===== config.mk =====
export PLATFORM = asap7
export DESIGN_NAME = fp_square
export DESIGN_NICKNAME = d
export VERILOG_FILES = /design/src/rtl/fp_square.sv
export SDC_FILE = /design/constraint.sdc
export NUM_CORES = 1
export LEC_CHECK = 0
export BUFFER_PORTS_ARGS = -buffer_cell BUFx2_ASAP7_75t_R
export CAP_MARGIN = 20
export CORE_ASPECT_RATIO = 1.2
export CORE_MARGIN = 0.5
export CORE_UTILIZATION = 30
export CORNER = TC
export DETAILED_ROUTE_END_ITERATION = 8
export SETUP_SLACK_MARGIN = 50.0
export SLEW_MARGIN = 20
export SYNTH_ARGS = -nofsm -noshare
export SYNTH_HDL_FRONTEND = slang
export SYNTH_SLANG_ARGS = --single-unit

===== constraint.sdc =====
# times in ps, capacitances in fF
create_clock -name clk -period 1010 [get_ports clk]
set_clock_uncertainty 5 [all_clocks]
set_input_delay 202 -clock clk [delete_from_list [all_inputs] [get_ports clk]]
set_output_delay 202 -clock clk [all_outputs]
set_load 2 [all_outputs]

===== src/rtl/fp_square.sv =====
// Iterative unsigned fixed-point squarer: out = floor(in*in / 2^FRAC_WIDTH), saturated.
// One shift-add step per clock, WIDTH cycles of latency, go/done handshake.
module fp_square #(
    parameter int WIDTH      = 32,
    parameter int INT_WIDTH  = 32,
    parameter int FRAC_WIDTH = 0
) (
    input  logic             clk,
    input  logic             reset,
    input  logic             go,
    input  logic [WIDTH-1:0] in,
    output logic [WIDTH-1:0] out,
    output logic             done,
    output logic             busy,
    output logic             overflow
);

    localparam int IDX_W = (WIDTH > 1) ? $clog2(WIDTH) : 1;

    if (INT_WIDTH + FRAC_WIDTH != WIDTH) begin : g_bad_format
        $error("fp_square: INT_WIDTH + FRAC_WIDTH must equal WIDTH");
    end

    typedef enum logic [0:0] {
        IDLE = 1'b0,
        RUN  = 1'b1
    } state_t;

    state_t               state_r;
    state_t               next_state_s;
    logic [WIDTH-1:0]     mcand_r;
    logic [WIDTH-1:0]     mplier_r;
    logic [2*WIDTH-1:0]   acc_r;
    logic [IDX_W-1:0]     idx_r;
    logic [WIDTH-1:0]     out_r;
    logic                 done_r;
    logic                 busy_r;
    logic                 overflow_r;

    logic [WIDTH:0]       addend_s;
    logic [WIDTH:0]       sum_s;
    logic [2*WIDTH:0]     wide_s;
    logic [2*WIDTH-1:0]   acc_next_s;
    logic [2*WIDTH-1:0]   scaled_s;
    logic                 sat_s;
    logic                 last_s;

    // Shift-add datapath; on the last iteration acc_next_s is the full exact product.
    always_comb begin
        if (mplier_r[0]) begin
            addend_s = {1'b0, mcand_r};
        end else begin
            addend_s = {(WIDTH+1){1'b0}};
        end
        sum_s      = {1'b0, acc_r[2*WIDTH-1:WIDTH]} + addend_s;
        wide_s     = {sum_s, acc_r[WIDTH-1:0]};
        acc_next_s = (2*WIDTH)'(wide_s >> 1);
        scaled_s   = acc_next_s >> FRAC_WIDTH;
        sat_s      = |scaled_s[2*WIDTH-1:WIDTH];
        last_s     = (state_r == RUN) && (idx_r == IDX_W'(WIDTH - 1));
    end

    // Next-state logic.
    always_comb begin
        next_state_s = state_r;
        case (state_r)
            IDLE: begin
                if (go) begin
                    next_state_s = RUN;
                end else begin
                    next_state_s = IDLE;
                end
            end
            RUN: begin
                if (last_s) begin
                    next_state_s = IDLE;
                end else begin
                    next_state_s = RUN;
                end
            end
            default: next_state_s = IDLE;
        endcase
    end

    // State register.
    always_ff @(posedge clk or negedge reset) begin
        if (!reset) begin
            state_r <= IDLE;
        end else begin
            state_r <= next_state_s;
        end
    end

    // Operand capture and iteration registers.
    always_ff @(posedge clk or negedge reset) begin
        if (!reset) begin
            mcand_r  <= {WIDTH{1'b0}};
            mplier_r <= {WIDTH{1'b0}};
            acc_r    <= {(2*WIDTH){1'b0}};
            idx_r    <= {IDX_W{1'b0}};
        end else begin
            case (state_r)
                IDLE: begin
                    if (go) begin
                        mcand_r  <= in;
                        mplier_r <= in;
                        acc_r    <= {(2*WIDTH){1'b0}};
                        idx_r    <= {IDX_W{1'b0}};
                    end
                end
                RUN: begin
                    acc_r    <= acc_next_s;
                    mplier_r <= mplier_r >> 1;
                    if (last_s) begin
                        idx_r <= {IDX_W{1'b0}};
                    end else begin
                        idx_r <= idx_r + {{(IDX_W-1){1'b0}}, 1'b1};
                    end
                end
                default: begin
                    idx_r <= {IDX_W{1'b0}};
                end
            endcase
        end
    end

    // Registered handshake and result; result loads on the completion edge itself.
    always_ff @(posedge clk or negedge reset) begin
        if (!reset) begin
            out_r      <= {WIDTH{1'b0}};
            done_r     <= 1'b0;
            busy_r     <= 1'b0;
            overflow_r <= 1'b0;
        end else begin
            done_r <= last_s;
            busy_r <= (next_state_s == RUN);
            if (last_s) begin
                overflow_r <= sat_s;
                if (sat_s) begin
                    out_r <= {WIDTH{1'b1}};
                end else begin
                    out_r <= scaled_s[WIDTH-1:0];
                end
            end
        end
    end

    assign out      = out_r;
    assign done     = done_r;
    assign busy     = busy_r;
    assign overflow = overflow_r;

endmodule


# Word level (Yosys, flattened, before mapping)
# Index checks and enable logic that the tools add are counted.
[totals] register_bits=168 out_inout_bits=35 inputBits=35 word_cells=28
[classes] mux=12 n_bitwise=1 reduce_logical=3 eq_ne=2 add_sub_neg=2
[op_table] cell="64-bit case mux with 2 select lines" n=1
[op_table] cell="32-bit 2-to-1 mux" n=3
[op_table] cell="64-bit 2-to-1 mux" n=1
[op_table] cell="32-bit case mux with 2 select lines" n=1
[op_table] cell="32-bit by 33-bit adder with 33-bit output" n=1
[op_table] cell="32-bit OR reduction" n=1
[op_table] cell="5-bit 2-to-1 mux" n=2
[op_table] cell="5-bit case mux with 2 select lines" n=1
[op_table] cell="5-bit by 1-bit adder with 5-bit output (second input constant)" n=1
[op_table] cell="5-bit == test (second input constant)" n=1
[op_table] cell="1-bit 2-to-1 mux" n=2
[op_table] cell="2-bit inequality test (second input constant)" n=1
[op_table] cell="1-bit case mux with 2 select lines" n=1
[op_table] cell="2-bit AND reduction" n=1
[op_table] cell="1-bit logical AND" n=1
[op_table] cell="1-bit inverter" n=1

# Logic depth before layout (Yosys ltp)
# Gate-level depths: netlist of the first run.
[logic_depth] depth_word=4 mapped_depth=17 depth_no_buf=11

# Worst setup path after synthesis of the first run
# No wires, ideal clock.
[synth_timing] path_type="register to register" startpoint="register mplier_r[0]" endpoint="register out_r[0] (netlist: out[0])" arrival_ps=670.5 slack_ps=326.0 period_less_slack_ps=684.0 required_time_ps=996.5 path_stages_with_launch=18 path_buffers=6 cell_sequence="DFFASRHQNx1 -> BUFx12f -> BUFx12f -> BUFx3 -> BUFx2 -> BUFx2 -> OR3x1 -> FAx1 -> OA21x2 -> AOI211x1 -> OAI22x1 -> XOR2x2 -> OR5x1 -> OR5x1 -> OR4x1 -> OR5x2 -> BUFx6f -> OA22x2"
[synth_via] elab_chain_len=4
[synth_rtl] element="start, declared" line_no="32" rtl="logic [WIDTH-1:0] mplier_r;"
[synth_rtl] element="start signal, assigned" line_no="98" rtl="mplier_r <= {WIDTH{1'b0}};"
[synth_rtl] element="start signal, assigned" line_no="106" rtl="mplier_r <= in;"
[synth_rtl] element="start signal, assigned" line_no="113" rtl="mplier_r <= mplier_r >> 1;"
[synth_rtl] element="32-bit 2-to-1 mux" line_no="50" rtl="if (mplier_r[0]) begin"
[synth_rtl] element="32-bit by 33-bit adder with 33-bit output" line_no="55" rtl="sum_s = {1'b0, acc_r[2*WIDTH-1:WIDTH]} + addend_s;"
[synth_rtl] element="32-bit OR reduction" line_no="59" rtl="sat_s = |scaled_s[2*WIDTH-1:WIDTH];"
[synth_rtl] element="32-bit 2-to-1 mux" line_no="139" rtl="if (sat_s) begin"
[synth_rtl] element="end signal, assigned" line_no="130" rtl="out_r <= {WIDTH{1'b0}};"
[synth_rtl] element="end signal, assigned" line_no="140" rtl="out_r <= {WIDTH{1'b1}};"
[synth_rtl] element="end signal, assigned" line_no="142" rtl="out_r <= scaled_s[WIDTH-1:0];"
[synth_rtl] element="end, declared" line_no="35" rtl="logic [WIDTH-1:0] out_r;"
# No other way between the ends.
# A chain may end at the register's enable or synchronous reset.

# Worst setup path in the final report of the first run
[layout_timing] startpoint="register busy_r (netlist: busy)" endpoint="output busy"
[layout_lines] element="start, declared" line_no="37" rtl="logic busy_r;"
[layout_lines] element="start signal, assigned" line_no="136" rtl="busy_r <= (next_state_s == RUN);"
[layout_lines] element="end, declared" line_no="14" rtl="output logic busy,"
# No word-level cell between the ends.

==> reports/metrics.cfg, run 1 <==
[run_status]
status=complete, no violations

[timing]
fin_setup_tns_ps=0
max_freq_ghz=1.42
min_period_over_period_pct=69.7
hold_violations=0
final-max-slew-violation-count=0
max_slew.worst_pin.slew_ps=249
post-route-min-period_ps=704
slew_headroom_pct=22.3
setup_violations=0
rsz0062_at_grt=no

[setup_path]
worst-path-stages=3
cp-start-kind=flop
critPathMaxStageDelay_ps=150
arrival_ps=497
rr_worst_depth=11
path_class=reg2out
end_kind=output port
cp_max_fo=77
path_delay_family=buffers and inverters
cp.required_ps=803
path_cells=BUFx10 -> INVx3 -> BUFx2
path_buf_inv=3
cp_slowest_cell=DFFASRHQNx1

[yosys]
syn_area_um2=171
synthTopCellsByArea=DFFASRHQNx1 (37%), AO21x1 (6.5%), AND3x1 (5.0%), BUFx2 (4.0%), XNOR2x2 (3.5%)
ys_seq_area_share_pct=37.1
synth_top_area_cell=DFFASRHQNx1
synthArstFlopShare_pct=100
syn_inst=1239
synth_area_per_cell_um2=0.138
synthFlopType=DFFASRHQNx1
synth-seq-cells=167
yosysWarnings=1
yosysUniqueCellTypes=45
synth_top_area_share_pct=37.1

[pwr]
comb_power_share_pct=58.3
power_switching_uw=728
seq_power_share_pct=27.8
powerDensity_mw_per_mm2=8660
vdd_drop_max_uv=1960
p_clk_share_pct=13.8
p_int_uw=918
swShare_pct=44.2
leakagePower_nw=126

[route]
wl_per_cell_um=2.33
avgViaCountPerCell=7.57
drt_iter0_markers=312
firstDrtPassIters=4
drc=0
totalWireLength_um=3730
vias=12157
m2Wirelength_um=1510
dr_wl_m4_um=215
antenna_left=0
wl_m3_um=1930

[layout]
nets=1436
syn2layout_area_growth_pct=11.4
drive_gt1_share_pct=26.2
final_cells=1605
antenna_cells=0

[global_route]
overflow=0
grt_pass1_wl_um=5790
grt_pass1_vias=10873
grt_max_degree=95
track_usage_pct=7.28

[floorplan]
initial_core_util_pct=30.3
coreArea_um2=563
die_h_um=27.1
dieArea_um2=617
io_pins=70
die_width_um=22.8
rows=96

[cts]
clock-root-buffer=BUFx8
post_cts_resized=0
clk_latency_ps=91
cts_buffers=17
cts_setup_buffers=0
clock_sinks=167
cts_tree=done
clockBufferDepth=2
cts-hold-fix-buffers=0
clk_pin_slew_worst_paths_ps=16
cts-htree-levels=4

[placement]
placedCellCount=1571
io_buffers=69
gp_congestion=0.577
dp_hpwl_um=2600

[hold_path]
whs_path_depth=1
worstHoldPathType=reg2reg

[run]
drv_cap=0

## worst paths after layout
kind                               from            to  slack, ps
setup reg to reg            mplier_r[0]       out[12]        341
setup / recovery                   busy          busy        306
min in group asynchronous         reset     acc_r[11]        122
max in group asynchronous         reset     acc_r[39]        680
hold / removal             mplier_r[13]  mplier_r[12]         44
hold reg to reg            mplier_r[13]  mplier_r[12]         44
## state kept, by name, summed over array words and instances (netlist names)
register / count
idx_r: 5
acc_r: 63
out: 32
done: 1
busy: 1
mplier_r: 32
mcand_r: 32
overflow: 1
## kinds of logic after synthesis
family                   share of synthesized area (%)
XOR/XNOR                                          5.47
flip-flops                                        37.1
AO/OA/AOI/OAI                                     26.7
buffers and inverters                             8.02
adder cells (fa/ha/maj)                          0.966
other                                           0.0257
AND/OR/NAND/NOR                                   21.7
## worst register-to-register path: cells and delay by family (launching register included)
| family | cells | stage delay, ps |
|---|---|---|
| AND/OR/NAND/NOR | 3 | 230 |
| flip-flops | 1 | 68 |
| buffers and inverters | 2 | 132 |
| AO/OA/AOI/OAI | 6 | 227 |
## cell type report
cell class	count	area (um^2)
Timing Repair Buffer	79	6.30
Multi-Input combinational cell	847	93.5
Fill cell	2609	373
Clock inverter	13	2.96
Inverter	121	5.37
Tap cell	192	5.60
Sequential cell	167	63.3
Tie cell	167	7.30
Clock buffer	19	5.72
## power by group through the flow
stage / logic, mW / clock network, mW / registers (mW)
3_5_place_dp: 0.953 / 0 / 0.462
5_1_grt: 1.00 / 0.238 / 0.466
6_report: 0.960 / 0.228 / 0.458
4_1_cts: 0.957 / 0.231 / 0.458
3_3_place_gp: 0.948 / 0 / 0.461
2_1_floorplan: 0.907 / 0 / 0.402
## cell usage after synthesis (all sizes together) (2+ instances only)
cell and count:
AO211 5, NAND2 63, AO31 14, AND4 14, OR4 41, AOI22 2
BUF 103, AO221 8, AOI211 14, NOR3 4, OA22 40, NAND3 7
OAI21 29, AND3 97, OA21 25, INV 121, AND2 36, NOR2 65
XNOR2 38, AND5 2, OR3 37, OR5 11, AOI21 48, OAI22 7
OA31 6, AO21 127, XOR2 20, OR2 21, OA211 38, AO32 13
DFFASRHQN 167, MAJ 11
## through the flow
step | worst slack [ps] | area (um^2) | hold WS (ps) | util, % | total power, mW
global route | 307 | 190 | 45.0 | 33.8 | 1.70
floorplan | 326 | 178 | 50.1 | - | 1.31
CTS | 344 | 190 | 45.7 | 33.7 | 1.65
detailed placement | 356 | 181 | 51.4 | 32.2 | 1.42
finish | 306 | 190 | 43.6 | 33.8 | 1.65
global placement | 364 | 181 | 50.8 | 32.2 | 1.41
## metal layers
layer | share of wire (%) | vias up | GRT usage [%]
M7 | 0 | - | 0
M6 | 0 | 0 | 0
M5 | 2.2 | 0 | 1.85
M4 | 5.8 | 69 | 0.979
M3 | 52 | 557 | 14.9
M2 | 40 | 7018 | 17.7
M1 | - | 4513 | -
## placed cells by master (no fill, tap or decap), types with 29 or more instances in the layout
cell / netlist / routed
AND3x1: 97 / 97
XNOR2x2: 37 / 37
OR3x1: 37 / 37
AO21x1: 127 / 127
OA211x2: 38 / 38
DFFASRHQNx1: 167 / 167
OAI21x1: 29 / 29
AOI21x1: 48 / 48
INVx1: 120 / 118
OA22x2: 40 / 40
BUFx2: 93 / 68
NAND2x1: 63 / 63
OR4x1: 41 / 41
NOR2x1: 63 / 63
TIEHIx1: 1 / 167
AND2x2: 36 / 36
Note: power is estimated with default switching activity, not from simulation.
==> run 2, diff against run 1 <==
--- a/config.mk
+++ b/config.mk
@@ -5,6 +5,7 @@
 export SDC_FILE = /design/constraint.sdc
 export NUM_CORES = 1
 export LEC_CHECK = 0
+export ABC_AREA = 1
 export BUFFER_PORTS_ARGS = -buffer_cell BUFx2_ASAP7_75t_R
 export CAP_MARGIN = 20
 export CORE_ASPECT_RATIO = 1.2
==> constraint.sdc (replaced) <==
# times in ps, capacitances in fF
create_clock -name clk -period 693 [get_ports clk]
set_clock_uncertainty 5 [all_clocks]
set_input_delay 138.6 -clock clk [delete_from_list [all_inputs] [get_ports clk]]
set_output_delay 138.6 -clock clk [all_outputs]
set_load 2 [all_outputs]
==> run 2 against run 1 <==
- count of clock-buffer cells in the layout rose by 3
- critical path type is now reg2reg
- largest power group unchanged
- via count decreased by 10%
- worst hold slack better by 9.6 ps
- combinational power fell by 1%
- largest cell class unchanged
- critical path depth grew 15
- setup slack lost 220 ps
- first-iteration DRC count is 37% lower
- cell count increased by 1.5%
==> reports/metrics.cfg, run 2 <==
[route]
vias=10901  ; -10%
drt_iter0_markers=198  ; -37%
wl_per_cell_um=2.07  ; -11%
avgViaCountPerCell=6.69  ; -12%
firstDrtPassIters=4  ; unchanged
totalWireLength_um=3370  ; -9.8%
antenna_left=0  ; unchanged
drc=0  ; unchanged

[layout]
syn2layout_area_growth_pct=13.0
largest_register=acc_r
nets=1466  ; +2.1%
stdcell_area_um2=186  ; -2.1%
final_cell_mix=INVx1 (223), DFFASRHQNx1 (167), TIEHIx1 (167)
antenna_cells=0  ; unchanged
final_common_cell=INVx1
largest_reg_flops=63  ; unchanged
drive_gt1_share_pct=20.3  ; -5.9 points

[yosys]
yosysUniqueCellTypes=37  ; -18%
synthArstFlopShare_pct=100  ; unchanged
synth.most_common_cell=INVx1
synthFlopType=DFFASRHQNx1
yosysWarnings=1  ; unchanged
syn_inst=1213  ; -2.1%
ys_seq_area_share_pct=38.5  ; +1.3 points
synth_top_area_cell=DFFASRHQNx1
synth-seq-cells=167  ; unchanged
syn_area_um2=165  ; -3.5%
synth_top_area_share_pct=38.5  ; +1.3 points
synth_area_per_cell_um2=0.136  ; -1.4%
synth_top_cells_by_count=INVx1 (224), DFFASRHQNx1 (167), NAND2x1 (124)
synthTopCellsByArea=DFFASRHQNx1 (38%), NAND2x1 (6.6%), INVx1 (6.0%), NOR2x1 (5.7%), AOI21x1 (4.6%)

[floorplan]
die_h_um=26.7  ; -1.7%
io_pins=70  ; unchanged
initial_core_util_pct=30.4  ; +0.092 points
dieArea_um2=597  ; -3.4%
coreArea_um2=541  ; -3.8%
rows=94  ; -2.1%
die_width_um=22.4  ; -1.7%

[cts]
clk_latency_ps=85  ; -7 ps
clock_sinks=167  ; unchanged
cts_tree=done
cts-htree-levels=4  ; unchanged
cts_setup_buffers=0  ; unchanged
post_cts_resized=0  ; unchanged
clock-root-buffer=BUFx8
cts_buffers=17  ; unchanged
clk_pin_slew_worst_paths_ps=13  ; -3 ps
clockBufferDepth=2  ; unchanged
cts-hold-fix-buffers=0  ; unchanged

[placement]
pre_cts_slack_ps=107  ; -249 ps
post_dp_cell_area_um2=179  ; -1.4%
gp_congestion=0.572  ; -0.88%
io_buffers=69  ; unchanged
dp_hpwl_um=2520  ; -2.8%

[timing]
hold_violations=0  ; unchanged
max_slew.worst_pin.slew_ps=228  ; -20.5 ps
post-route-min-period_ps=610
fin_setup_tns_ps=0  ; unchanged
final-max-slew-violation-count=0  ; unchanged
min_period_over_period_pct=88.1
layout_setup_ws_ps=82.7  ; -223 ps
max_freq_ghz=1.64
holdWs_ps=53.2  ; +9.63 ps
setup_violations=0  ; unchanged
slew_headroom_pct=28.7  ; +6.4 points
rsz0062_at_grt=no

[setup_path]
cp.required_ps=742  ; -61 ps
path_class=reg2reg
cp-start-kind=flop
arrival_ps=660  ; +162 ps
cp_max_fo=40  ; -48%
end_kind=flop

[pwr]
power_switching_uw=779  ; +7.0%
power_mw=1.81  ; +9.7%
seq_power_share_pct=29.9  ; +2.1 points
swShare_pct=43.1  ; -1.1 points
vdd_drop_max_uv=2880  ; +47%
p_int_mw=1.03  ; +12%
leakagePower_nw=122  ; -2.7%
p_clk_share_pct=17.6  ; +3.8 points
powerDensity_mw_per_mm2=9710  ; +12%
comb_power_share_pct=52.6  ; -5.7 points

[global_route]
grt_pass1_vias=10381  ; -4.5%
track_usage_pct=6.99  ; -0.29 points
grt_max_degree=101  ; +6.3%
grt_pass1_wl_um=5350  ; -7.7%
overflow=0  ; unchanged

[run_status]
status=complete, no violations

[run]
drv_cap=0  ; unchanged

[hold_path]
worstHoldPathType=reg2reg

## run 2: final cells by class
cell class              instances  area, um^2
clock buffers                  22        6.11
clock inverters                 8       0.991
fillers                      2515         355
inverters                     229        10.1
multi-input cells             769        86.2
flip-flops and latches        167        63.3
well taps                     188        5.48
tie cells                     167        7.30
repair buffers                 79        6.47
## run 2: logic make-up (layout without fill, tap and decap cells)
| logic type | Yosys count | count (layout) | share of synthesized area, % |
|---|---|---|---|
| xor+xnor | 42 | 42 | 4.12 |
| compound gates | 324 | 324 | 22.9 |
| flops | 167 | 167 | 38.5 |
| fa+ha+maj | 1 | 1 | 0.124 |
| buf+inv | 276 | 338 | 9.14 |
| other cells | 1 | 167 | 0.0266 |
| simple gates | 402 | 402 | 25.2 |
## run 2: final timing paths
check | slack [ps] | end | from | cells past startpoint
setup / recovery | 83 | out[31] | mplier_r[0] | 18
hold / removal | 53 | acc_r[1] | acc_r[1] | 1
setup reg to reg | 83 | out[31] | mplier_r[0] | 18
min in group asynchronous | 58 | done | reset | 1
max in group asynchronous | 458 | mcand_r[27] | reset | 2
hold reg to reg | 53 | acc_r[1] | acc_r[1] | 1
## run 2: routing by layer
metal / vias to the layer above / wire length, um / global-route usage [%]
M7: - / 0 / 0
M6: 0 / 0 / 0
M5: 0 / 75 / 1.64
M4: 66 / 179 / 1.47
M3: 421 / 1860 / 15.8
M2: 6241 / 1250 / 14.8
M1: 4173 / - / -
## run 2: critical path, stage by stage, from the launching register on
cell	delay, ps
DFFASRHQNx1	68
BUFx6f	46
NOR2x2	29
XOR2x2	49
INVx1	23
NAND2x1	29
NOR2x1	30
NAND2x2	24
NOR2x1	20
OAI21x1	13
NAND3x1	13
NAND2x1	20
NOR2x1	18
NAND2x1	14
NOR2x1	14
NAND2x1	14
OAI21x1	15
BUFx10	43
NAND2x1	29
## run 2: through the flow
| step | std cells | util, % |
|---|---|---|
| finish | 1629 | 34.3 |
| global route | 1629 | 34.3 |
| CTS | 1627 | 34.3 |
| detailed placement | 1597 | 33.0 |
| global placement | 1597 | 33.0 |
| floorplan | 1379 | - |
## run 2: power by group through the flow
stage	clock, mW	combinational [mW]	sequential (mW)
CTS	0.321	0.952	0.540
floorplan	0	0.846	0.532
finish	0.317	0.950	0.539
detailed placement	0	0.947	0.545
global route	0.329	0.998	0.547
global placement	0	0.942	0.544
==> run 3, diff against run 2 <==
--- a/config.mk
+++ b/config.mk
@@ -9,7 +9,6 @@
 export BUFFER_PORTS_ARGS = -buffer_cell BUFx2_ASAP7_75t_R
 export CAP_MARGIN = 20
 export CORE_ASPECT_RATIO = 1.2
-export CORE_MARGIN = 0.5
 export CORE_UTILIZATION = 30
 export CORNER = TC
 export DETAILED_ROUTE_END_ITERATION = 8
==> run 3 against run 2 <==
- critical endpoint unchanged
- worst hold slack got worse by 1.8 ps
- largest cell class unchanged
- cell count rose by 0.25%
- sequential cell count unchanged
- via count increased by 0.78%
- maximum frequency increased by 0.11%
- critical path depth decreased by 1
- non-clock buffer count up 2
- die area is 8.4% higher
- clock power increased by 3%
- sequential power about the same
- setup slack improved by 0.66 ps
==> reports/metrics.cfg, run 3 (synthesis results as in run 2) <==
[run_status]
status=complete, no violations

[cts]
cts_tree=done
clock-root-buffer=BUFx8
cts-hold-fix-buffers=0  ; unchanged
clk_latency_ps=85  ; about the same
clk_pin_slew_worst_paths_ps=14  ; about the same
cts_setup_buffers=0  ; unchanged
clock_sinks=167  ; unchanged
post_cts_resized=0  ; unchanged
cts-htree-levels=4  ; unchanged
clockBufferDepth=2  ; unchanged
cts_buffers=17  ; unchanged

[route]
firstDrtPassIters=5  ; +1
drt_iter0_markers=200  ; +1.0%
antenna_left=0  ; unchanged
wl_per_cell_um=2.11  ; +1.9%
vias=10986  ; +0.78%
totalWireLength_um=3440  ; +2.1%
drc=0  ; unchanged
avgViaCountPerCell=6.73  ; +0.53%

[global_route]
grt_pass1_wl_um=5400  ; +0.99%
track_usage_pct=6.45  ; -0.54 points
overflow=0  ; unchanged
grt_pass1_vias=10298  ; -0.80%
grt_max_degree=133  ; +32%

[floorplan]
die_width_um=23.4  ; +4.5%
rows=94  ; unchanged
io_pins=70  ; unchanged
coreArea_um2=541  ; unchanged
dieArea_um2=647  ; +8.4%
initial_core_util_pct=30.4  ; unchanged
die_h_um=27.7  ; +3.8%

[layout]
nets=1468  ; +0.14%
syn2layout_area_growth_pct=14.1
antenna_cells=0  ; unchanged
stdcell_area_um2=188  ; +0.97%
final_cells=1633  ; +0.25%
final_cell_mix=INVx1 (223), DFFASRHQNx1 (167), TIEHIx1 (167)
largest_reg_flops=63  ; unchanged
drive_gt1_share_pct=20.6  ; +0.22 points
largest_register=acc_r
post-route-util_pct=34.7  ; +0.33 points
final_common_cell=INVx1

[setup_path]
path_buf_inv=2  ; -1
cp.required_ps=744  ; +2 ps
path_class=reg2reg
end_kind=flop
path_common_cell=NAND2x1
cp-start-kind=flop
cp_slowest_cell=DFFASRHQNx1
path_cells=BUFx3 -> NOR2x1 -> NAND2x1 -> FAx1 -> NAND3x1 -> OAI21x1 -> NAND2x1 -> NAND2x1 -> NAND2x1 -> NAND2x1 -> XOR2x2 -> NAND3x1 -> NOR3x1 -> NAND2x1 -> OAI21x1 -> BUFx10 -> NAND2x1
arrival_ps=661  ; about the same
critPathMaxStageDelay_ps=62  ; -6 ps
path_delay_family=simple AND/OR/NAND/NOR gates
cp_max_fo=30  ; -25%

[placement]
post_dp_cell_area_um2=179  ; about the same
gp_congestion=0.590  ; +3.3%
io_buffers=69  ; unchanged
dp_hpwl_um=2600  ; +3.1%
placedCellCount=1598  ; +0.063%

[pwr]
vdd_drop_max_uv=2820  ; -2.3%
powerDensity_mw_per_mm2=9700  ; -0.11%
leakagePower_nw=123  ; +0.73%

[timing]
max_slew.worst_pin.slew_ps=223  ; -4.66 ps
post-route-min-period_ps=610  ; -0.662 ps
holdWs_ps=51.5  ; -1.77 ps
slew_headroom_pct=30.2  ; +1.5 points
final-max-slew-violation-count=0  ; unchanged
hold_violations=0  ; unchanged
rsz0062_at_grt=no
fin_setup_tns_ps=0  ; unchanged
max_freq_ghz=1.64  ; +0.11%
setup_violations=0  ; unchanged
min_period_over_period_pct=88.0  ; -0.095 points

[run]
drv_cap=0  ; unchanged

[hold_path]
worstHoldPathType=reg2reg

## run 3: cell types whose count changed in the layout (fill, tap and decap cells not counted), sizes merged
cell	change
BUF	-3
CKINVDC	+6
INV	+1
## run 3: cell type report
class                      instances  area, um^2
clock buffer                      17        5.31
clock inverter                    15        3.19
tie                              167        7.30
timing repair buffer              81        6.88
multi-input combinational        769        86.2
sequential                       167        63.3
fill                            2518         354
tap                              188        5.48
inverter                         229        10.1
## run 3: path summary, 6_finish.rpt
kind                             start           to  slack [ps]  cells after the start
max                        mplier_r[0]      out[31]          83                     17
min                           acc_r[1]     acc_r[1]          51                      1
max reg2reg                mplier_r[0]      out[31]          83                     17
min reg2reg                   acc_r[1]     acc_r[1]          51                      1
max in group asynchronous        reset      out[12]         417                      3
min in group asynchronous        reset  mplier_r[6]          53                      1
## run 3: metal layers
| metal | up-vias | GRT usage [%] | routed length [um] |
|---|---|---|---|
| M1 | 4178 | - | - |
| M2 | 6303 | 14.3 | 1330 |
| M3 | 457 | 14.4 | 1870 |
| M4 | 48 | 1.34 | 191 |
| M5 | 0 | 1.17 | 53 |
| M6 | 0 | 0 | 0 |
| M7 | - | 0 | 0 |
## run 3: power by group
group          switching, mW  internal [mW]
combinational          0.574          0.382
clock                  0.147          0.180
sequential            0.0849          0.453
## run 3: per-stage QoR
stage,power (mW),setup slack (ps)
floorplan,1.38,168
global route,1.89,62.7
CTS,1.83,88.7
detailed placement,1.50,92.1
global placement,1.49,101
finish,1.82,83.4
